This design was run with modified .lib files in place of the original ASAP7 PDK's. Gate delays, capacitances and power were changed (see the excerpt below), so these are not the results of the original ASAP7. The PDK's .lef, .gds and wire RC files are unchanged.

File: src/rtl/mii_tx_fifo_ser_if.sv
// Byte-side write handshake of the MII/RMII transmit serializer.
// The frame transmitter is the master, the serializer is the slave.
interface mii_tx_fifo_ser_if;
  logic       txen_i;
  logic       eof_i;
  logic [7:0] dat_i;
  logic       rdy_o;

  modport master (
    output txen_i, eof_i, dat_i,
    input  rdy_o
  );

  modport slave (
    input  txen_i, eof_i, dat_i,
    output rdy_o
  );
endinterface

File: src/rtl/mii_tx_fifo_ser.sv
// MII/RMII transmit FIFO and LS-first symbol serializer with
// start threshold, underrun TX_ER, overflow drop and IFG timing.
module mii_tx_fifo_ser #(
  parameter int DEPTH_LOG2 = 2,
  parameter int OW         = 4,
  parameter int START_TH   = 2,
  parameter int IFG_CYC    = 24
) (
  input  logic                  txclk_i,
  input  logic                  rst,
  mii_tx_fifo_ser_if.slave      wr,
  output logic [OW-1:0]         dat_o,
  output logic                  txen_o,
  output logic                  txerr_o,
  output logic                  ovf_o,
  output logic                  unf_o,
  input  logic                  err_clr_i,
  output logic [DEPTH_LOG2:0]   lvl_o
);

  localparam int DEPTH = 1 << DEPTH_LOG2;
  localparam int LW    = DEPTH_LOG2 + 1;
  localparam int NSL   = 8 / OW;
  localparam int GW    = $clog2(IFG_CYC + 1);
  localparam logic [1:0] LAST = 2'(NSL - 1);

  typedef enum logic [1:0] {IDLE, SEND, UNDER, GAP} st_t;

  logic [8:0]            mem [DEPTH];
  logic [DEPTH_LOG2-1:0] waddr, raddr;
  logic [LW-1:0]         ecnt;
  logic [1:0]            sidx, sidx_n;
  logic [GW-1:0]         gcnt, gcnt_n;
  logic                  lst_eof, lst_eof_n;
  st_t                   st, st_n;
  logic [OW-1:0]         dat_n;
  logic                  txen_n, txerr_n;
  logic                  pop, wr_en, ovf_set, unf_set;
  logic [8:0]            head;

  function automatic logic [OW-1:0] slc(input logic [7:0] b,
                                        input logic [1:0] i);
    return b[int'(i)*OW +: OW];
  endfunction

  assign wr.rdy_o = (lvl_o != LW'(DEPTH));
  assign wr_en    = wr.txen_i & wr.rdy_o;
  assign ovf_set  = wr.txen_i & ~wr.rdy_o;
  assign head     = mem[raddr];

  // FIFO storage: tag each byte with its end-of-frame bit
  always_ff @(posedge txclk_i) begin
    if (wr_en) mem[waddr] <= {wr.eof_i, wr.dat_i};
  end

  // Read-side FSM: next state, registered symbol outputs and pop
  always_comb begin
    st_n      = st;
    sidx_n    = sidx;
    gcnt_n    = gcnt;
    lst_eof_n = lst_eof;
    dat_n     = dat_o;
    txen_n    = txen_o;
    txerr_n   = txerr_o;
    pop       = 1'b0;
    unf_set   = 1'b0;
    unique case (st)
      IDLE: begin
        dat_n   = '0;
        txen_n  = 1'b0;
        txerr_n = 1'b0;
        if (lvl_o >= LW'(START_TH) || ecnt != '0) begin
          st_n   = SEND;
          sidx_n = 2'd0;
          dat_n  = slc(head[7:0], 2'd0);
          txen_n = 1'b1;
        end
      end
      SEND: begin
        if (sidx != LAST) begin
          sidx_n = sidx + 2'd1;
          dat_n  = slc(head[7:0], sidx_n);
          if (sidx_n == LAST) begin
            pop       = 1'b1;
            lst_eof_n = head[8];
          end
        end else if (lst_eof) begin
          st_n   = GAP;
          txen_n = 1'b0;
          dat_n  = '0;
          gcnt_n = GW'(IFG_CYC - 1);
        end else if (lvl_o == '0) begin
          st_n    = UNDER;
          txen_n  = 1'b1;
          txerr_n = 1'b1;
          dat_n   = '0;
          unf_set = 1'b1;
        end else begin
          sidx_n = 2'd0;
          dat_n  = slc(head[7:0], 2'd0);
        end
      end
      UNDER: begin
        txen_n  = 1'b1;
        txerr_n = 1'b1;
        dat_n   = '0;
        if (lvl_o != '0) begin
          pop = 1'b1;
          if (head[8]) begin
            st_n    = GAP;
            txen_n  = 1'b0;
            txerr_n = 1'b0;
            gcnt_n  = GW'(IFG_CYC - 1);
          end
        end
      end
      GAP: begin
        txen_n  = 1'b0;
        txerr_n = 1'b0;
        dat_n   = '0;
        if (gcnt == '0) st_n = IDLE;
        else gcnt_n = gcnt - GW'(1);
      end
      default: st_n = IDLE;
    endcase
  end

  // State, pointers, occupancy and sticky status registers
  always_ff @(posedge txclk_i or posedge rst) begin
    if (rst) begin
      st      <= IDLE;
      waddr   <= '0;
      raddr   <= '0;
      lvl_o   <= '0;
      ecnt    <= '0;
      sidx    <= '0;
      gcnt    <= '0;
      lst_eof <= 1'b0;
      dat_o   <= '0;
      txen_o  <= 1'b0;
      txerr_o <= 1'b0;
      ovf_o   <= 1'b0;
      unf_o   <= 1'b0;
    end else begin
      st      <= st_n;
      sidx    <= sidx_n;
      gcnt    <= gcnt_n;
      lst_eof <= lst_eof_n;
      dat_o   <= dat_n;
      txen_o  <= txen_n;
      txerr_o <= txerr_n;
      if (wr_en) waddr <= waddr + DEPTH_LOG2'(1);
      if (pop)   raddr <= raddr + DEPTH_LOG2'(1);
      lvl_o <= lvl_o + LW'(wr_en) - LW'(pop);
      ecnt  <= ecnt + LW'(wr_en & wr.eof_i) - LW'(pop & head[8]);
      ovf_o <= ovf_set | (ovf_o & ~err_clr_i);
      unf_o <= unf_set | (unf_o & ~err_clr_i);
    end
  end

endmodule

File: src/flat_wrapper.sv
// flat-port wrapper written by rule: the top's interface ports become plain ports
module mii_tx_fifo_ser_flat 
#(
  parameter int DEPTH_LOG2 = 2,
  parameter int OW         = 4,
  parameter int START_TH   = 2,
  parameter int IFG_CYC    = 24
)
  (txclk_i, rst, dat_o, txen_o, txerr_o, ovf_o, unf_o, err_clr_i, lvl_o, wr_txen_i, wr_eof_i, wr_dat_i, wr_rdy_o);
  mii_tx_fifo_ser_if wr_i ();
  input  logic txclk_i;
  input  logic rst;
  output logic [OW-1:0] dat_o;
  output logic txen_o;
  output logic txerr_o;
  output logic ovf_o;
  output logic unf_o;
  input  logic err_clr_i;
  output logic [DEPTH_LOG2:0] lvl_o;
  input wire logic [$bits(wr_i.txen_i)-1:0] wr_txen_i;
  input wire logic [$bits(wr_i.eof_i)-1:0] wr_eof_i;
  input wire logic [$bits(wr_i.dat_i)-1:0] wr_dat_i;
  output wire logic [$bits(wr_i.rdy_o)-1:0] wr_rdy_o;
  assign wr_i.txen_i = wr_txen_i;
  assign wr_i.eof_i = wr_eof_i;
  assign wr_i.dat_i = wr_dat_i;
  assign wr_rdy_o = wr_i.rdy_o;
  mii_tx_fifo_ser #(.DEPTH_LOG2(DEPTH_LOG2), .OW(OW), .START_TH(START_TH), .IFG_CYC(IFG_CYC)) u_core (.txclk_i(txclk_i), .rst(rst), .wr(wr_i), .dat_o(dat_o), .txen_o(txen_o), .txerr_o(txerr_o), .ovf_o(ovf_o), .unf_o(unf_o), .err_clr_i(err_clr_i), .lvl_o(lvl_o));
endmodule
File: config.mk
export PLATFORM = asap7
export DESIGN_NAME = mii_tx_fifo_ser_flat
export DESIGN_NICKNAME = d
export VERILOG_FILES = /design/src/rtl/mii_tx_fifo_ser_if.sv /design/src/rtl/mii_tx_fifo_ser.sv /design/src/flat_wrapper.sv
export SDC_FILE = /design/constraint.sdc
export NUM_CORES = 1
export LEC_CHECK = 0
export BUFFER_PORTS_ARGS = -buffer_cell BUFx4_ASAP7_75t_R
export CAP_MARGIN = 20
export CORE_MARGIN = 2
export CORE_UTILIZATION = 45
export CORNER = WC
export CTS_BUF_LIST = BUFx8_ASAP7_75t_R
export DETAILED_ROUTE_END_ITERATION = 8
export SYNTH_ARGS = -nofsm -noshare
export SYNTH_HDL_FRONTEND = slang
export SYNTH_SLANG_ARGS = --single-unit
export WC_NLDM_LIB_FILES = /design/modified/asap7sc7p5t_AO_RVT_SS_nldm_211120.lib /design/modified/asap7sc7p5t_INVBUF_RVT_SS_nldm_220122.lib /design/modified/asap7sc7p5t_OA_RVT_SS_nldm_211120.lib /design/modified/asap7sc7p5t_SIMPLE_RVT_SS_nldm_211120.lib /design/modified/asap7sc7p5t_SEQ_RVT_SS_nldm_220123.lib
File: constraint.sdc
# times in ps, capacitances in fF
create_clock -name txclk_i -period 550 [get_ports txclk_i]
set_input_delay 55 -clock txclk_i [delete_from_list [all_inputs] [get_ports txclk_i]]
set_output_delay 55 -clock txclk_i [all_outputs]
set_load 5 [all_outputs]
File: asap7_excerpts/config.mk
# Excerpt of asap7/config.mk
# A value set with ?= is a default, which the design's own settings replace.
export DONT_USE_CELLS          = *x1p*_ASAP7* *xp*_ASAP7*
export DONT_USE_CELLS          += SDF* ICG*
export MIN_ROUTING_LAYER       ?= M2
export MIN_CLK_ROUTING_LAYER   ?= M4
export MAX_ROUTING_LAYER       ?= M7
File: asap7_excerpts/tech.lef
# Excerpt of asap7/lef/asap7_tech_1x_201209.lef
LAYER M1
  TYPE ROUTING ;
  DIRECTION VERTICAL ;
  PITCH 0.036 ;
  WIDTH 0.018 ;
END M1
LAYER M2
  TYPE ROUTING ;
  DIRECTION HORIZONTAL ;
  WIDTH 0.018 ;
  PITCH 0.045 0.036 ;
END M2
LAYER M3
  TYPE ROUTING ;
  DIRECTION VERTICAL ;
  PITCH 0.036 ;
  WIDTH 0.018 ;
END M3
LAYER M4
  TYPE ROUTING ;
  DIRECTION HORIZONTAL ;
  PITCH 0.048 ;
  WIDTH 0.024 ;
END M4
LAYER M5
  TYPE ROUTING ;
  DIRECTION VERTICAL ;
  PITCH 0.048 ;
  WIDTH 0.024 ;
END M5
LAYER M6
  TYPE ROUTING ;
  DIRECTION HORIZONTAL ;
  PITCH 0.064 ;
  WIDTH 0.032 ;
END M6
LAYER M7
  TYPE ROUTING ;
  DIRECTION VERTICAL ;
  PITCH 0.064 ;
  WIDTH 0.032 ;
  TYPE ROUTING ;
  DIRECTION VERTICAL ;
END M7
# Excerpt of asap7/lef/asap7sc7p5t_28_R_1x_220121a.lef
SITE asap7sc7p5t
  CLASS CORE ;
  SIZE 0.054 BY 0.270 ;
END asap7sc7p5t
File: asap7_excerpts/setRC.tcl
# Excerpt of asap7/setRC.tcl
# kohm/um and fF/um, for estimates until the routed wires are extracted.
set_layer_rc -layer M2 -resistance 4.62311E-02 -capacitance 1.84542E-01
set_layer_rc -layer M3 -resistance 3.63251E-02 -capacitance 1.53955E-01
set_layer_rc -layer M4 -resistance 2.03083E-02 -capacitance 1.89434E-01
set_layer_rc -layer M5 -resistance 1.93005E-02 -capacitance 1.71593E-01
set_layer_rc -layer M6 -resistance 1.18619E-02 -capacitance 1.76146E-01
set_layer_rc -layer M7 -resistance 1.25311E-02 -capacitance 1.47030E-01
set_wire_rc -signal -resistance 3.23151E-02 -capacitance 1.73323E-01
set_wire_rc -clock -resistance 5.13971E-02 -capacitance 1.44549E-01
File: asap7_excerpts/modified/cells.lib
/* modified .lib (not the original values) */
/* An excerpt, not the whole library; the values are the modified ones that the flow read. Cells:
   for some kinds of gate, the type with the most total area after synthesis of the first run. It
   also covers part of the worst setup path after layout of the first run. Delay tables are given
   for some arcs of that path, cut to the rows and columns near its slews and loads. Of an arc's
   conditions, only those that set its delay on the path are kept. The other tables are samples, cut
   to their first index points. Units and nominal conditions, the same in each file, are given once.
   Everything else is left out. */
/* /design/modified/asap7sc7p5t_AO_RVT_SS_nldm_211120.lib (modified) */
library (asap7sc7p5t_AO_RVT_SS_nldm_211120) {
  delay_model : table_lookup;
  capacitive_load_unit (1,ff);
  leakage_power_unit : "1pW";
  time_unit : "1ps";
  voltage_unit : "1V";
  input_threshold_pct_fall : 50;
  input_threshold_pct_rise : 50;
  nom_voltage : 0.63;
  output_threshold_pct_fall : 50;
  output_threshold_pct_rise : 50;
  slew_lower_threshold_pct_fall : 10;
  slew_lower_threshold_pct_rise : 10;
  slew_upper_threshold_pct_fall : 90;
  slew_upper_threshold_pct_rise : 90;
  lu_table_template (delay_template_7x7_x1) {
    variable_1 : input_net_transition;
    variable_2 : total_output_net_capacitance;
  }
  power_lut_template (power_template_7x7_x1) {
    variable_1 : input_transition_time;
    variable_2 : total_output_net_capacitance;
  }
  cell (AO21x1_ASAP7_75t_R) {
    area : 0.08748;
    leakage_power () {
      value : 1563.66;
    }
    pin (Y) {
      direction : output;
      function : "(A1 * A2) + (B)";
      max_capacitance : 46.08;
      timing () {
        related_pin : "A1";
        timing_sense : positive_unate;
        timing_type : combinational;
        cell_rise (delay_template_7x7_x1) {
          index_1 ("5, 10");
          index_2 ("0.72, 1.44, 2.88");
          values ( \
            "16.926, 20.5277, 27.1635", \
            "17.7921, 21.396, 28.0308" \
          );
        }
      }
      internal_power () {
        related_pin : "B";
        when : "(!A1 * !A2)";
        rise_power (power_template_7x7_x1) {
          index_1 ("5, 10");
          index_2 ("0.72, 1.44");
          values ( \
            "0.126328, 0.130472", \
            "0.122669, 0.126973" \
          );
        }
      }
    }
    pin (A1) {
      direction : input;
      capacitance : 0.596827;
    }
    pin (A2) {
      direction : input;
      capacitance : 0.612772;
    }
    pin (B) {
      direction : input;
      capacitance : 0.613804;
    }
  }
}
/* /design/modified/asap7sc7p5t_INVBUF_RVT_SS_nldm_220122.lib (modified) */
library (asap7sc7p5t_INVBUF_RVT_SS_nldm_211120) {
  lu_table_template (delay_template_7x7_x1) {
    variable_1 : input_net_transition;
    variable_2 : total_output_net_capacitance;
  }
  cell (BUFx12f_ASAP7_75t_R) {
    area : 0.26244;
    leakage_power () {
      value : 13125.9;
    }
    pin (Y) {
      direction : output;
      function : "A";
      max_capacitance : 368.64;
      timing () {
        related_pin : "A";
        timing_sense : positive_unate;
        timing_type : combinational;
        cell_rise (delay_template_7x7_x1) {
          index_1 ("5, 10");
          index_2 ("5.76, 11.52");
          values ( \
            "24.0558, 28.5841", \
            "26.244, 30.7735" \
          );
        }
      }
    }
    pin (A) {
      direction : input;
      capacitance : 2.17579;
    }
  }
  cell (INVx1_ASAP7_75t_R) {
    area : 0.04374;
    leakage_power () {
      value : 622.299;
    }
    pin (Y) {
      direction : output;
      function : "!A";
      max_capacitance : 46.08;
      timing () {
        related_pin : "A";
        timing_sense : negative_unate;
        timing_type : combinational;
        cell_rise (delay_template_7x7_x1) {
          index_1 ("5, 10");
          index_2 ("0.72, 1.44, 2.88");
          values ( \
            "7.45202, 10.9675, 17.909", \
            "8.77913, 12.3188, 19.2683" \
          );
        }
      }
    }
    pin (A) {
      direction : input;
      capacitance : 0.781334;
    }
  }
}
/* /design/modified/asap7sc7p5t_OA_RVT_SS_nldm_211120.lib (modified) */
library (asap7sc7p5t_OA_RVT_SS_nldm_211120) {
  lu_table_template (delay_template_7x7_x1) {
    variable_1 : input_net_transition;
    variable_2 : total_output_net_capacitance;
  }
  cell (OA211x2_ASAP7_75t_R) {
    area : 0.11664;
    leakage_power () {
      value : 2222.27;
    }
    pin (Y) {
      direction : output;
      function : "(A1 * B * C) + (A2 * B * C)";
      max_capacitance : 92.16;
      timing () {
        related_pin : "A1";
        timing_sense : positive_unate;
        timing_type : combinational;
        cell_rise (delay_template_7x7_x1) {
          index_1 ("5, 10");
          index_2 ("1.44, 2.88, 5.76");
          values ( \
            "37.4556, 43.9148, 54.7271", \
            "38.8292, 45.2726, 56.098" \
          );
        }
      }
    }
    pin (A1) {
      direction : input;
      capacitance : 0.420842;
    }
    pin (A2) {
      direction : input;
      capacitance : 0.447705;
    }
    pin (B) {
      direction : input;
      capacitance : 0.339396;
    }
    pin (C) {
      direction : input;
      capacitance : 0.348895;
    }
  }
}
/* /design/modified/asap7sc7p5t_SIMPLE_RVT_SS_nldm_211120.lib (modified) */
library (asap7sc7p5t_SIMPLE_RVT_SS_nldm_211120) {
  lu_table_template (delay_template_7x7_x1) {
    variable_1 : input_net_transition;
    variable_2 : total_output_net_capacitance;
  }
  power_lut_template (power_template_7x7_x1) {
    variable_1 : input_transition_time;
    variable_2 : total_output_net_capacitance;
  }
  cell (AND2x2_ASAP7_75t_R) {
    area : 0.08748;
    leakage_power () {
      value : 3048.92;
    }
    pin (Y) {
      direction : output;
      function : "(A * B)";
      max_capacitance : 92.16;
      timing () {
        related_pin : "B";
        timing_sense : positive_unate;
        timing_type : combinational;
        cell_rise (delay_template_7x7_x1) {
          index_1 ("40, 80, 160");
          index_2 ("1.44, 2.88");
          values ( \
            "45.4192, 51.9656", \
            "56.1076, 62.8472", \
            "70.802, 77.814" \
          );
        }
      }
    }
    pin (A) {
      direction : input;
      capacitance : 0.443021;
    }
    pin (B) {
      direction : input;
      capacitance : 0.485484;
    }
  }
  cell (FAx1_ASAP7_75t_R) {
    area : 0.20412;
    leakage_power () {
      value : 3218.96;
    }
    pin (CON) {
      direction : output;
      function : "(!A * !B) + (!A * !CI) + (!B * !CI)";
      max_capacitance : 46.08;
      timing () {
        related_pin : "CI";
        timing_sense : negative_unate;
        timing_type : combinational;
        when : "(!A * B)";
        cell_rise (delay_template_7x7_x1) {
          index_1 ("20, 40");
          index_2 ("0.72, 1.44, 2.88");
          values ( \
            "23.3694, 30.3217, 43.9407", \
            "27.8561, 34.7046, 48.4619" \
          );
        }
      }
    }
    pin (SN) {
      direction : output;
      function : "(A * B * !CI) + (A * !B * CI) + (!A * B * CI) + (!A * !B * !CI)";
      max_capacitance : 46.08;
    }
    pin (A) {
      direction : input;
      capacitance : 2.21947;
    }
    pin (B) {
      direction : input;
      capacitance : 2.4285;
    }
    pin (CI) {
      direction : input;
      capacitance : 1.84285;
    }
  }
  cell (NAND2x1_ASAP7_75t_R) {
    area : 0.08748;
    leakage_power () {
      value : 1274.88;
    }
    pin (Y) {
      direction : output;
      function : "(!A) + (!B)";
      max_capacitance : 46.08;
      timing () {
        related_pin : "A";
        timing_sense : negative_unate;
        timing_type : combinational;
        cell_rise (delay_template_7x7_x1) {
          index_1 ("5, 10, 20");
          index_2 ("0.72, 1.44, 2.88");
          values ( \
            "10.8693, 14.3158, 21.0635", \
            "12.0632, 15.5393, 22.315", \
            "14.632, 18.087, 24.863" \
          );
        }
      }
    }
    pin (A) {
      direction : input;
      capacitance : 1.23012;
    }
    pin (B) {
      direction : input;
      capacitance : 1.22951;
    }
  }
  cell (NOR2x1_ASAP7_75t_R) {
    area : 0.08748;
    leakage_power () {
      value : 1109.07;
    }
    pin (Y) {
      direction : output;
      function : "(!A * !B)";
      max_capacitance : 46.08;
      timing () {
        related_pin : "B";
        timing_sense : negative_unate;
        timing_type : combinational;
        cell_fall (delay_template_7x7_x1) {
          index_1 ("20, 40, 80");
          index_2 ("0.72, 1.44, 2.88, 5.76");
          values ( \
            "14.8409, 18.5098, 25.352, 38.8902", \
            "19.7738, 24.7696, 32.5725, 46.1241", \
            "26.7781, 33.8119, 44.5198, 60.8645" \
          );
        }
      }
      internal_power () {
        related_pin : "B";
        rise_power (power_template_7x7_x1) {
          index_1 ("5, 10, 20");
          index_2 ("0.72, 1.44, 2.88");
          values ( \
            "0.150413, 0.152602, 0.153804", \
            "0.14638, 0.149006, 0.151203", \
            "0.143127, 0.145263, 0.148542" \
          );
        }
      }
    }
    pin (A) {
      direction : input;
      capacitance : 1.28808;
    }
    pin (B) {
      direction : input;
      capacitance : 1.30925;
    }
  }
  cell (OR2x2_ASAP7_75t_R) {
    area : 0.08748;
    leakage_power () {
      value : 1481.14;
    }
    pin (Y) {
      direction : output;
      function : "(A) + (B)";
      max_capacitance : 92.16;
      timing () {
        related_pin : "A";
        timing_sense : positive_unate;
        timing_type : combinational;
        cell_rise (delay_template_7x7_x1) {
          index_1 ("40, 80, 160");
          index_2 ("2.88, 5.76");
          values ( \
            "52.1625, 63.5687", \
            "65.5056, 76.993", \
            "84.6036, 96.1529" \
          );
        }
      }
    }
    pin (A) {
      direction : input;
      capacitance : 0.605484;
    }
    pin (B) {
      direction : input;
      capacitance : 0.623131;
    }
  }
  cell (TIEHIx1_ASAP7_75t_R) {
    area : 0.04374;
    leakage_power () {
      value : 0.959242;
    }
    pin (H) {
      direction : output;
      function : "1";
    }
  }
  cell (XNOR2x2_ASAP7_75t_R) {
    area : 0.16038;
    leakage_power () {
      value : 4460.75;
    }
    pin (Y) {
      direction : output;
      function : "(A * B) + (!A * !B)";
      max_capacitance : 92.16;
      timing () {
        related_pin : "B";
        timing_sense : positive_unate;
        timing_type : combinational;
        when : "A";
        cell_rise (delay_template_7x7_x1) {
          index_1 ("5, 10, 20, 40, 80");
          index_2 ("1.44, 2.88, 5.76");
          values ( \
            "27.678, 32.799, 41.6356", \
            "29.002, 34.1179, 42.9603", \
            "31.797, 36.901, 45.735", \
            "37.7241, 42.797, 51.6336", \
            "47.1966, 52.385, 61.2941" \
          );
        }
      }
      timing () {
        related_pin : "B";
        timing_sense : negative_unate;
        timing_type : combinational;
        when : "!A";
        cell_rise (delay_template_7x7_x1) {
          index_1 ("5, 10, 20, 40, 80, 160");
          index_2 ("1.44, 2.88");
          values ( \
            "36.624, 41.1251", \
            "37.6839, 42.1882", \
            "40.2316, 44.7289", \
            "45.0686, 49.5735", \
            "51.7827, 56.2749", \
            "60.8107, 65.3359" \
          );
        }
      }
    }
    pin (A) {
      direction : input;
      capacitance : 1.09165;
    }
    pin (B) {
      direction : input;
      capacitance : 1.03914;
    }
  }
}
/* /design/modified/asap7sc7p5t_SEQ_RVT_SS_nldm_220123.lib (modified) */
library (asap7sc7p5t_SEQ_RVT_SS_nldm_220123) {
  lu_table_template (delay_template_7x7) {
    variable_1 : input_net_transition;
    variable_2 : total_output_net_capacitance;
  }
  power_lut_template (passive_power_template_7x1) {
    variable_1 : input_transition_time;
  }
  cell (DFFASRHQNx1_ASAP7_75t_R) {
    area : 0.37908;
    leakage_power () {
      value : 3083.38;
    }
    pin (QN) {
      direction : output;
      function : "IQN";
      max_capacitance : 46.08;
      timing () {
        related_pin : "CLK";
        timing_sense : non_unate;
        timing_type : rising_edge;
        cell_rise (delay_template_7x7) {
          index_1 ("10, 20, 40, 80");
          index_2 ("1.44, 2.88, 5.76, 11.52");
          values ( \
            "61.487, 71.1916, 87.2575, 115.191", \
            "64.1698, 73.8756, 89.9417, 117.872", \
            "69.1536, 78.8573, 94.9291, 122.904", \
            "77.0011, 86.7067, 102.779, 130.746" \
          );
        }
      }
    }
    pin (CLK) {
      direction : input;
      capacitance : 0.507759;
      internal_power () {
        when : "(!D * !RESETN * !SETN * !QN)";
        rise_power (passive_power_template_7x1) {
          index_1 ("5, 10");
          values ( \
            "0.229249, 0.227552" \
          );
        }
      }
    }
    pin (D) {
      direction : input;
      capacitance : 0.617539;
    }
    pin (RESETN) {
      direction : input;
      capacitance : 0.823709;
    }
    pin (SETN) {
      direction : input;
      capacitance : 1.2009;
    }
    ff (IQN,IQNN) {
      clear : "!SETN";
      clocked_on : "CLK";
      next_state : "!D";
      preset : "!RESETN";
    }
  }
}
The following results are with the modified .lib, not the original.
# == After elaboration in Yosys (flattened, before gate mapping) ==
# Memories as Yosys holds them, arrays and structs flattened.
# Index checks and enable logic that the tools add are counted.
# totals
mem_bits_rw,36
in_bits,13
out_inout_bits,12
memories,1
ff_bits,28
word_cells,112
# mem_list
name,depth,word_bits,read_ports,rd_clocked_by_memory_dff,write_ports,line,text
u_core.mem,4,9,1,0,1,mii_tx_fifo_ser.sv:29,logic [8:0] mem [DEPTH];
# classes
n_addsub,8
magnitude_cmp,1
shift,1
mux,44
n_eq_ne,18
bitwise_logic,10
reduce_logical,16
# op_table
op,n
2-to-1 mux 5 bit,5
2-to-1 mux 2 bit,11
2-to-1 mux 1 bit,17
2-to-1 mux 4 bit,4
case mux 5 bit (3 select lines),1
inequality test 2 x 1 -> 1 bit (second input constant),7
case mux 4 bit (3 select lines),1
AND reduction 6 bit,2
nonzero test 3 bit,3
case mux 2 bit (4 select lines),1
indexed part select 8 x 5 -> 4 bit,1
adder 2 x 1 -> 2 bit (second input constant),3
AND 1 bit,6
inequality test 2 bit (second input constant),3
inequality test 3 bit (second input constant),2
AND reduction 3 bit,2
logical NOT 5 bit,1
subtractor 5 x 1 -> 5 bit (second input constant),1
== test 2 x 1 -> 1 bit (second input constant),2
== test 2 bit (second input constant),2
case mux 1 bit (4 select lines),1
case mux 2 bit (2 select lines),1
AND reduction 4 bit,1
OR reduction 2 bit,2
16 further kinds,18

# == Longest topological paths before layout ==
# Gate-level depths: netlist of the first run.
# logic_depth
depth_word,7
depth_mapped,9
depth_no_buf,8

# == Least setup slack after synthesis of the first run ==
# No wires, ideal clock.
# synth_path
path_kind,register to register
from,reg u_core.st[1]
to,reg u_core.lvl_o[2]
stages_incl_launch_ff,9
synth_period_minus_slack_ps,455.9
t_arrival_ps,431.6
n_path_buf,1
required_time_ps,525.7
path_slack_ps,94.1
setup_ps,24.3
cell_sequence,DFFASRHQNx1 > BUFx2 > AND3x1 > OR2x2 > XNOR2x2 > NOR2x1 > FAx1 > XNOR2x2 > XNOR2x2
# synth_between
elab_chain_cells,3
word_cells_on_any_way,4
classes_between,add/sub (1); eq/ne (2); mux (1)
# synth_rtl
element,line,text
from (decl),mii_tx_fifo_ser.sv:35,"st_t st, st_n;"
from (signal assigned),mii_tx_fifo_ser.sv:145,st <= st_n;
== test 2 bit or == test 2 x 1 -> 1 bit (tied branches),mii_tx_fifo_ser.sv:67,unique case (st)
case mux 1 bit (2 select lines) (*),mii_tx_fifo_ser.sv:67,
subtractor 3 x 1 -> 3 bit (*),mii_tx_fifo_ser.sv:154,lvl_o <= lvl_o + LW'(wr_en) - LW'(pop);
to (signal assigned),mii_tx_fifo_ser.sv:154,
to (decl),mii_tx_fifo_ser.sv:18,output logic [DEPTH_LOG2:0] lvl_o
# Every way passes the cells marked *; elsewhere a longest branch is shown, timed or not.
# A chain may end at the register's enable or synchronous reset.

# == Final worst setup path of the first run ==
# layout_path
from,reg u_core.sidx[1]
to,reg u_core.lvl_o[2]
# layout_between
elab_chain_cells,6
word_cells_on_any_way,7
classes_between,add/sub (2); eq/ne (2); mux (3)
# layout_rtl
element,line,text
from (decl),mii_tx_fifo_ser.sv:32,"logic [1:0] sidx, sidx_n;"
from (signal assigned),mii_tx_fifo_ser.sv:146,sidx <= sidx_n;
adder 2 x 1 -> 2 bit,mii_tx_fifo_ser.sv:81,sidx_n = sidx + 2'd1;
== test 2 x 1 -> 1 bit,mii_tx_fifo_ser.sv:83,if (sidx_n == LAST) begin
2-to-1 mux 1 bit,mii_tx_fifo_ser.sv:83,
2-to-1 mux 1 bit (*),mii_tx_fifo_ser.sv:80,if (sidx != LAST) begin
case mux 1 bit (2 select lines) (*),mii_tx_fifo_ser.sv:67,
subtractor 3 x 1 -> 3 bit (*),mii_tx_fifo_ser.sv:154,
# Marked as above.

# == Use of the excerpt's cells after synthesis of the first run ==
# synth_cell_usage
cell,n,area_um2
DFFASRHQNx1,28,10.614
AO21x1,52,4.549
NOR2x1,42,3.674
INVx1,38,1.662
XNOR2x2,10,1.604
BUFx12f,6,1.575
OA211x2,11,1.283
NAND2x1,12,1.050
AND2x2,11,0.962
OR2x2,11,0.962
FAx1,2,0.408
TIEHIx1,1,0.044
types not in the excerpt (25),118,19.975
all cells,342,48.362

# == Cell delays on the worst setup path of the routed design of the first run ==
# Extracted parasitics: loads include the wires, and delays are computed at the effective capacitance, not at the whole load.
# layout_launch
path_kind,register to register
launch_clock_arrival_ps,87.8
# layout_arcs
cell,arc,edge_in_out,wire_delay_in_ps,in_slew_ps,fanout,output_load_fF,cell_delay_ps
DFFASRHQNx1,CLK->QN,rise->rise,0.0,26.8,8,5.61,90.6
AND2x2,B->Y,rise->rise,0.4,72.8,2,1.19,53.0
AND3x1,C->Y,rise->rise,0.1,21.3,3,2.21,56.7
OR2x2,A->Y,rise->rise,0.3,48.7,4,4.43,61.0
XNOR2x2,B->Y,rise->rise,0.5,46.0,2,2.82,43.9
NOR2x1,B->Y,rise->fall,0.3,25.5,1,1.93,22.6
FAx1,CI->CON,fall->rise,0.1,28.7,1,1.10,29.0
XNOR2x2,B->Y,rise->fall,0.1,47.1,1,1.00,52.5
XNOR2x2,B->Y,fall->rise,0.1,14.9,1,0.72,36.7
# layout_capture
t_arrival_ps,535.6
required_time_ps,619.8
path_slack_ps,84.2

The following results are with the modified .lib, not the original.
==> flow_metrics.tcl, run 1 <==
set metrics [dict create \
    status "finished clean" \
    max_cap_violations 0 \
    hold_buffers 0 \
    fp.dieH_um 14.37 \
    peakVddDrop_mv 4.709 \
    holdWs_ps 10.79 \
    io_buffer_count 24 \
    cts.clk_slew.worst_paths_ps 27 \
    drive_above_1_share_pct 27.85 \
    remaining_drc_errors 0 \
    final-setup-viol-count 0 \
    yosys_warnings 1 \
    fin_crit_ps 465.8 \
    hold_depth 3 \
    path_max_fanout 8 \
    p_leak_nw 532.9 \
    cpMostUsedCell "XNOR2x2" \
    syn-instance-count 342 \
    clock_sinks 64 \
    rrSetupSlack_ps 84 \
    via_per_inst 6.301 \
    grt_pass1_vias 2704 \
    powerDensity_mw_per_mm2 13290 \
    ys_seq_area_share_pct 43.65 \
    clk_path_buf_depth 2 \
    grt_overflow_total 0 \
    ctsResizeCount 0 \
    hpwl_um 588.1 \
    min_path_type "input pin to flop" \
    critical_path.top_delay_family "simple AND/OR/NAND/NOR gates" \
    rsz0062_at_grt "false" \
    worstMarginPinSlew_ps 237.5 \
    critPathArrivalTime_ps 536 \
    gp_congestion 0.5662 \
    nFillCells 548 \
    layout.cells.non_filler 469 \
    cts_setup_buffers 0 \
    grt_usage_pct 4.876 \
    ys_seq_elements 64 \
    m4_usage_pct 1.602 \
    rr_worst_depth 8 \
    critPathBufInv 0 \
    synth_area_leaders "DFFASRHQNx1 22%, DFFHQNx1 22%, AO21x1 9.4%" \
    place_area_um2 51.29 \
    avgSynthCellArea_um2 0.1414 \
    ys.flop_type "DFFHQNx1" \
    start_kind "flop" \
    fp.dieW_um 14.37 \
    dieArea_um2 206.4 \
    mappedNetlistArea_um2 48.36 \
    synth_top_area_share_pct 21.95 \
    initialDrtViolationCount 121 \
    first_pass_iters 3 \
    use_m3_pct 8.443 \
    fin_area_um2 53.46 \
    fin_worst_skew_ps 5.598 \
    final_hold_viol_count 0 \
    wirelength_um 799 \
    ctsRootBufferMaster "BUFx8" \
    cp.required_ps 620 \
    synthArstFlopShare_pct 43.75 \
    cts_tree "built" \
    crit_path_start "u_core.sidx[1]" \
    slew_violations 0 \
    drtAntennaViolNets 0 \
    slowest_delay_ps 91 \
    wl_per_cell_um 1.704 \
    area_delta_synth_final_pct 10.55 \
    max_freq_mhz 2147 \
    htree_levels 3 \
    worst-path-stages 8 \
    pin_count 25 \
    grt-busiest-layer "M2" \
    num_rows 37 \
    end_kind "flop" \
    numCtsBuffers 9 \
    synth_common_cells "52 x AO21x1, 42 x NOR2x1, 38 x INVx1, 36 x DFFHQNx1, 28 x DFFASRHQNx1" \
    place_inst 453 \
    slowest_stage "DFFASRHQNx1" \
    core_area_um2 103.0 \
    synth.most_common_cell "AO21x1" \
    crit_path_end "u_core.lvl_o[2]" \
    tns_ps 0 \
    synth.largest_area_cell "DFFASRHQNx1" \
    max-slew-margin-rel_pct 25.80 \
    grt_pass1_wl_um 1308 \
    m2_usage_pct 11.59 \
    worstSetupPathType "flop to flop" \
    grt_max_degree 22 \
    period_share_pct 84.69 \
    ys_types 37 \
    diodes 0 \
    detailroute.via_count 2955 \
    reg2reg_to "u_core.lvl_o[2]" \
    layout.nets 405 \
    r2r-start "u_core.sidx[1]" \
    cp_cell_sequence "AND2x2 > AND3x1 > OR2x2 > XNOR2x2 > NOR2x1 > FAx1 > XNOR2x2 > XNOR2x2" \
    post-route-util_pct 51.89 \
    start_util_pct 46.94 \
    insertion_delay_ps 89 \
]
registers in the layout (all words and copies together) (netlist names):
signal / flops
u_core.txen_o: 1
u_core.gcnt: 5
u_core.lst_eof: 1
u_core.unf_o: 1
u_core.raddr: 2
u_core.dat_o: 4
u_core.lvl_o: 3
u_core.ecnt: 3
u_core.sidx: 2
u_core.txerr_o: 1
u_core.waddr: 2
u_core.st: 2
u_core.mem: 36
u_core.ovf_o: 1
cell usage in the layout (no fill, tap or decap), types with 11 or more instances in the layout:
| master | n |
|---|---|
| AND3x1 | 11 |
| DFFHQNx1 | 36 |
| NAND2x1 | 12 |
| OA211x2 | 11 |
| OR2x2 | 11 |
| INVx1 | 39 |
| NOR2x1 | 42 |
| AND2x2 | 11 |
| BUFx4 | 24 |
| AO21x1 | 52 |
| TIEHIx1 | 28 |
| DFFASRHQNx1 | 28 |
metal layers:
layer / vias up / routed length (um)
M2: 1605 / 362
M3: 122 / 355
M5: 0 / 33
M1: 1198 / -
M7: - / 0
M4: 30 / 48
M6: 0 / 0
metrics by stage:
step	power, mW	setup slack [ps]
2_1_floorplan	0.5982	94.11
3_3_place_gp	0.5995	95.48
3_5_place_dp	0.6004	87.64
4_1_cts	0.7141	86.14
5_1_grt	0.7353	71.98
6_report	0.7104	84.20
power breakdown:
part           leakage, nW  switching [mW]  internal (mW)
clock network         43.6          0.0470         0.0677
registers              134          0.0559          0.208
logic                  355           0.141          0.190
total                  533           0.244          0.466
kinds of logic (layout without fill, tap and decap cells):
logic type | count (synthesis) | in the layout | synth area share, %
fa+ha+maj | 2 | 2 | 0.8441
buf+inv | 61 | 87 | 10.70
simple gates | 106 | 106 | 20.50
xor+xnor | 11 | 11 | 3.648
other cells | 1 | 28 | 0.09044
compound gates | 97 | 97 | 20.56
flops | 64 | 64 | 43.65
how the worst min path moves through the flow:
stage	start	end	slack, ps
after floorplan	u_core.gcnt[3]	u_core.gcnt[3]	62
after global placement	u_core.gcnt[3]	u_core.gcnt[3]	66
after detailed placement	u_core.gcnt[3]	u_core.gcnt[3]	66
after CTS	err_clr_i	u_core.unf_o	8
after global routing	err_clr_i	u_core.ovf_o	6
final	err_clr_i	u_core.ovf_o	11
layout make-up:
cell class,count,area (um^2),share of cell area (%)
clock buffer,10,1.750,3.272
multi-input combinational,216,22.03,41.21
tie,28,1.225,2.291
tap,74,2.158,4.036
inverter,38,1.662,3.109
clock inverter,6,0.4228,0.7908
timing repair buffer,33,3.106,5.809
sequential,64,21.11,39.49
worst min-delay path: stages:
cell	delay [ps]
BUFx4	31
INVx1	10
AO21x1	21
(Power assumes the default switching activity.)
==> run 2: changes to the inputs <==
- PLACE_DENSITY: unset -> 0.67
- clock period: 550 -> 385 ps (I/O delays scaled with it)
The following results are with the modified .lib, not the original.
==> run 2 against run 1 <==
  * The run now ends with setup timing unresolved
  * Sequential share of layout area fell by 3.7 points
  * Clock skew is 0.81 ps lower
  * Register-to-register slack got worse by 99 ps
  * Largest cell class unchanged
  * Routed wire length up 9.8%
  * Final area rose by 10%
  * First-iteration DRC count is 19% lower
  * Die area is the same
  * Flip-flop and latch count did not move
  * Clock-buffer cell count up 1
  * Final cell count up 9.6%
  * Hold slack worse by 7.4 ps
==> flow_metrics.tcl, run 2 (same netlist as run 1, synthesis figures left out) <==
set metrics [dict create \
    status "finished with violations" \
    violations "setup timing" \
    critPathArrivalTime_ps 466 \
    powerDensity_mw_per_mm2 18770 \
    area_delta_synth_final_pct 22.01 \
    layout.nets 450 \
    final_hold_viol_count 0 \
    reg.largest.list "u_core.mem: 36 flops, u_core.gcnt: 5 flops, u_core.dat_o: 4 flops" \
    wl_per_cell_um 1.706 \
    start_kind "flop" \
    cpMostUsedCell "XNOR2x2" \
    cts_tree "built" \
    wirelength_um 877 \
    tns_ps -18.11 \
    rsz0062_at_grt "true" \
    final-setup-viol-count 2 \
    pin_count 25 \
    cts.clk_slew.worst_paths_ps 28 \
    initialDrtViolationCount 98 \
    worstMarginPinSlew_ps 131.5 \
    cp_cell_sequence "AND2x2 > AND3x2 > OR2x2 > XNOR2x2 > NOR2x1 > FAx1 > XNOR2x2 > XNOR2x2" \
    drive_above_1_share_pct 37.27 \
    cp.required_ps 452 \
    grt_overflow_total 0 \
    final_cell_mix "52 x AO21x1, 37 x INVx1, 37 x BUFx2" \
    path_max_fanout 3 \
    insertion_delay_ps 89 \
    clk_path_buf_depth 2 \
    fin_crit_ps 399.5 \
    rr_worst_depth 8 \
    detailroute.via_count 3216 \
    holdWs_ps 3.402 \
    grt_pass1_wl_um 1362 \
    via_per_inst 6.257 \
    gp_congestion 0.5686 \
    layout_setup_ws_ps -14.53 \
    hpwl_um 606.4 \
    max_cap_violations 0 \
    slowest_stage "DFFASRHQNx1" \
    first_pass_iters 4 \
    nFillCells 563 \
    ctsRootBufferMaster "BUFx8" \
    dieArea_um2 206.4 \
    grt_max_degree 20 \
    fp.dieH_um 14.37 \
    largest_register "u_core.mem" \
    slowest_delay_ps 68 \
    num_rows 37 \
    final_common_cell "AO21x1" \
    diodes 0 \
    peakVddDrop_mv 5.889 \
    grt_pass1_vias 2927 \
    remaining_drc_errors 0 \
    clock_sinks 64 \
    fp.dieW_um 14.37 \
    min_path_type "input pin to flop" \
    max-slew-margin-rel_pct 58.91 \
    core_area_um2 103.0 \
    fin_total_pwr_mw 1.108 \
    io_buffer_count 24 \
    grt_usage_pct 4.984 \
    htree_levels 3 \
    p_leak_nw 684.6 \
    largest_reg_flops 36 \
    fin_worst_skew_ps 4.790 \
    period_share_pct 103.8 \
    worstSetupPathType "flop to flop" \
    start_util_pct 46.94 \
    slew_violations 0 \
    max_freq_mhz 2503 \
    hold_depth 2 \
    drtAntennaViolNets 0 \
    numCtsBuffers 9 \
    end_kind "flop" \
]
==> run 2: cell count changes in the layout (fill, tap and decap cells not counted), moves of 3 or more <==
cell     change
BUFx2       +28
BUFx6f      +10
NOR2x1       -6
NOR2x2       +6
AND3x4       +3
BUFx12f      +3
BUFx3        +3
==> run 2: stage by stage <==
stage               setup WS (ps)  area [um^2]  utilization, %  instances
finish                     -14.53        59.01           57.27        514
global route               -23.61        59.01           57.27        514
CTS                        -17.42        57.31           55.62        508
detailed placement         -15.92        53.61           52.03        479
global placement           -11.30        53.61           52.03        479
floorplan                  -56.54        49.63               -        369
==> run 2: final timing paths <==
path / start / to / slack, ps
setup / recovery: u_core.sidx[1] / u_core.lvl_o[2] / -15
setup reg to reg: u_core.sidx[1] / u_core.lvl_o[2] / -15
hold reg to reg: u_core.gcnt[3] / u_core.gcnt[3] / 66
hold / removal: wr_eof_i / u_core.mem[2][8] / 3
min in group asynchronous: rst / u_core.unf_o / 7
max in group asynchronous: rst / u_core.raddr[0] / 246
==> run 2: area by class of cell <==
class / instances / area (um^2) / area share (%)
Timing Repair Buffer: 78 / 7.786 / 13.19
Inverter: 38 / 1.677 / 2.842
Sequential cell: 64 / 21.11 / 35.78
Tie cell: 28 / 1.225 / 2.076
Clock buffer: 11 / 1.925 / 3.262
Clock inverter: 5 / 0.3645 / 0.6177
Multi-Input combinational cell: 216 / 22.76 / 38.57
Tap cell: 74 / 2.158 / 3.657
==> run 2: timing repair <==
action                                 CTS  global route
setup endpoints to repair               30            30
gates cloned                             1             4
hold buffers                             9             0
pin swaps                                2             2
setup buffers                            3             2
gates resized for setup                  7            26
endpoints found under the hold margin   30             0
==> run 2: report_power, final <==
| part | leakage (nW) | switching, mW | total [mW] | internal (mW) |
|---|---|---|---|---|
| clock network | 46.8 | 0.0673 | 0.172 | 0.105 |
| registers | 134 | 0.0692 | 0.367 | 0.297 |
| logic | 503 | 0.233 | 0.568 | 0.335 |
==> run 2: per-layer routing <==
metal	track usage, %	part of all wire, %	vias up	routed length (um)
M3	9.430	48	132	424
M4	1.376	5.8	31	51
M2	11.36	42	1765	368
M6	0	0	0	0
M7	0	0	-	0
M5	2.197	3.8	0	33
M1	-	-	1288	-
==> run 2: worst max-delay path, delay by kind of cell, from the launching register on <==
family / cells / cell delay [ps]
xor+xnor: 3 / 132
flops: 1 / 68
simple gates: 4 / 148
fa+ha+maj: 1 / 29
==> run 3: changes to the inputs <==
- HOLD_SLACK_MARGIN: unset -> 12.0
- TNS_END_PERCENT: unset -> 50
The following results are with the modified .lib, not the original.
==> run 3 against run 2 <==
  * The run still ends with setup timing unresolved
  * Clock-buffer cell count decreased by 2
  * Setup slack worse by 5.0 ps
  * Maximum frequency fell by 1.2%
  * Die area stayed put
  * Non-clock buffer count shrank 2
  * Combinational power shrank 1%
  * First-iteration DRC count grew 2.0%
  * Largest cell class unchanged
==> flow_metrics.tcl, run 3 (same netlist as run 1, synthesis figures left out) <==
set metrics [dict create \
    status "finished with violations" \
    violations "setup timing" \
    critPathArrivalTime_ps 471 \
    max_freq_mhz 2472 \
    remaining_drc_errors 0 \
    rsz0062_at_grt "true" \
    reg2reg_to "u_core.lvl_o[2]" \
    via_per_inst 6.299 \
    end_kind "flop" \
    fin_crit_ps 404.5 \
    min_path_type "input pin to flop" \
    clock_sinks 64 \
    wirelength_um 887 \
    num_rows 37 \
    multiInputGateArea_um2 22.42 \
    ctsRootBufferMaster "BUFx8" \
    p_leak_nw 666.0 \
    worstMarginPinSlew_ps 120.3 \
    slowest_stage "DFFASRHQNx1" \
    drive_above_1_share_pct 35.39 \
    pin_count 25 \
    gp_congestion 0.5885 \
    area_delta_synth_final_pct 20.38 \
    post-route-util_pct 56.50 \
    slew_violations 0 \
    final_common_cell "AO21x1" \
    io_buffer_count 24 \
    max-slew-margin-rel_pct 62.41 \
    largest_register "u_core.mem" \
    htree_levels 3 \
    min_delay_worst_endpoint "u_core.ovf_o" \
    initialDrtViolationCount 100 \
    max_cap_violations 0 \
    layout_setup_ws_ps -19.51 \
    tns_ps -22.69 \
    fin_worst_skew_ps 5.348 \
    start_util_pct 46.94 \
    cts.clk_slew.worst_paths_ps 28 \
    place_inst 478 \
    fin_area_um2 58.22 \
    clk_path_buf_depth 2 \
    insertion_delay_ps 90 \
    post-place-ws_ps -18.72 \
    core_area_um2 103.0 \
    cp_cell_sequence "AND2x4 > AND3x2 > OR2x2 > XNOR2x2 > NOR2x1 > FAx1 > XNOR2x2 > XNOR2x2" \
    fp.dieH_um 14.37 \
    r2r-start "u_core.sidx[1]" \
    place_area_um2 53.58 \
    numCtsBuffers 9 \
    hold_path_startpoint "err_clr_i" \
    start_kind "flop" \
    grt_pass1_vias 3007 \
    grt_overflow_total 0 \
    cts_tree "built" \
    grt_usage_pct 5.068 \
    layout.cells.non_filler 512 \
    layout.nets 448 \
    dieArea_um2 206.4 \
    final_hold_viol_count 0 \
    rr_worst_depth 8 \
    fin_total_pwr_mw 1.083 \
    wl_per_cell_um 1.732 \
    hold_depth 4 \
    period_share_pct 105.1 \
    rrSetupSlack_ps -20 \
    drtAntennaViolNets 0 \
    first_pass_iters 2 \
    slowest_delay_ps 71 \
    final-setup-viol-count 2 \
    grt_max_degree 22 \
    path_max_fanout 3 \
    largest_reg_flops 36 \
    powerDensity_mw_per_mm2 18610 \
    detailroute.via_count 3225 \
    final_cell_mix "52 x AO21x1, 42 x NOR2x1, 39 x INVx1" \
    seqCellArea_um2 21.11 \
    worstSetupPathType "flop to flop" \
    fp.dieW_um 14.37 \
    hpwl_um 607.9 \
    cp.required_ps 451 \
    grt_pass1_wl_um 1383 \
    cpMostUsedCell "XNOR2x2" \
    diodes 0 \
    holdWs_ps 22.09 \
    peakVddDrop_mv 5.163 \
    reg.largest.list "u_core.mem: 36 flops, u_core.gcnt: 5 flops, u_core.dat_o: 4 flops" \
    nFillCells 537 \
]
## run 3: changes by cell type in the layout (fill, tap and decap cells not counted), sizes merged
cell  delta
BUF      -4
INV      +2
## run 3: layout make-up
| type | count | area share [%] |
|---|---|---|
| Multi-Input combinational cell | 216 | 38.52 |
| Tie cell | 28 | 2.104 |
| Timing Repair Buffer | 76 | 13.00 |
| Sequential cell | 64 | 36.26 |
| Clock buffer | 9 | 2.705 |
| Clock inverter | 7 | 0.8264 |
| Tap cell | 74 | 3.706 |
| Inverter | 38 | 2.880 |
## run 3: worst max-delay path by stage
stage                     depth (start not counted)             from              end
after detailed placement                          8   u_core.sidx[0]  u_core.lvl_o[2]
after floorplan                                   9  u_core.lvl_o[1]  u_core.lvl_o[2]
after CTS                                         8   u_core.sidx[1]  u_core.lvl_o[2]
after global routing                              8   u_core.sidx[1]  u_core.lvl_o[2]
after global placement                            8   u_core.sidx[0]  u_core.lvl_o[2]
final                                             8   u_core.sidx[1]  u_core.lvl_o[2]
## run 3: routing by layer
layer  wire length, um  vias up  track usage [%]
M4                  63       33            1.432
M6                   0        0                0
M7                   0        -                0
M3                 413      149            9.302
M1                   -     1285                -
M5                  39        0            2.564
M2                 370     1758            11.59
## run 3: worst max-delay path: cells and delay by family, from the launching register on
family / cells / cell delay, ps
AND/OR/NAND/NOR: 4 / 146
adder cells (fa/ha/maj): 1 / 30
XOR/XNOR: 3 / 133
flip-flops: 1 / 71
## run 3: timing repair
item,CTS,global route
gates cloned,0,5
gates resized for setup,8,18
pin swaps,4,2
endpoints found under the hold margin,48,0
hold buffers,11,0
setup endpoints to repair,31,28
setup buffers,1,1
## run 3: power by group
| part | internal (mW) | total [mW] | switching, mW |
|---|---|---|---|
| registers | 0.297 | 0.364 | 0.0664 |
| clock network | 0.0886 | 0.157 | 0.0688 |
| logic | 0.330 | 0.562 | 0.232 |
| total | 0.716 | 1.08 | 0.367 |
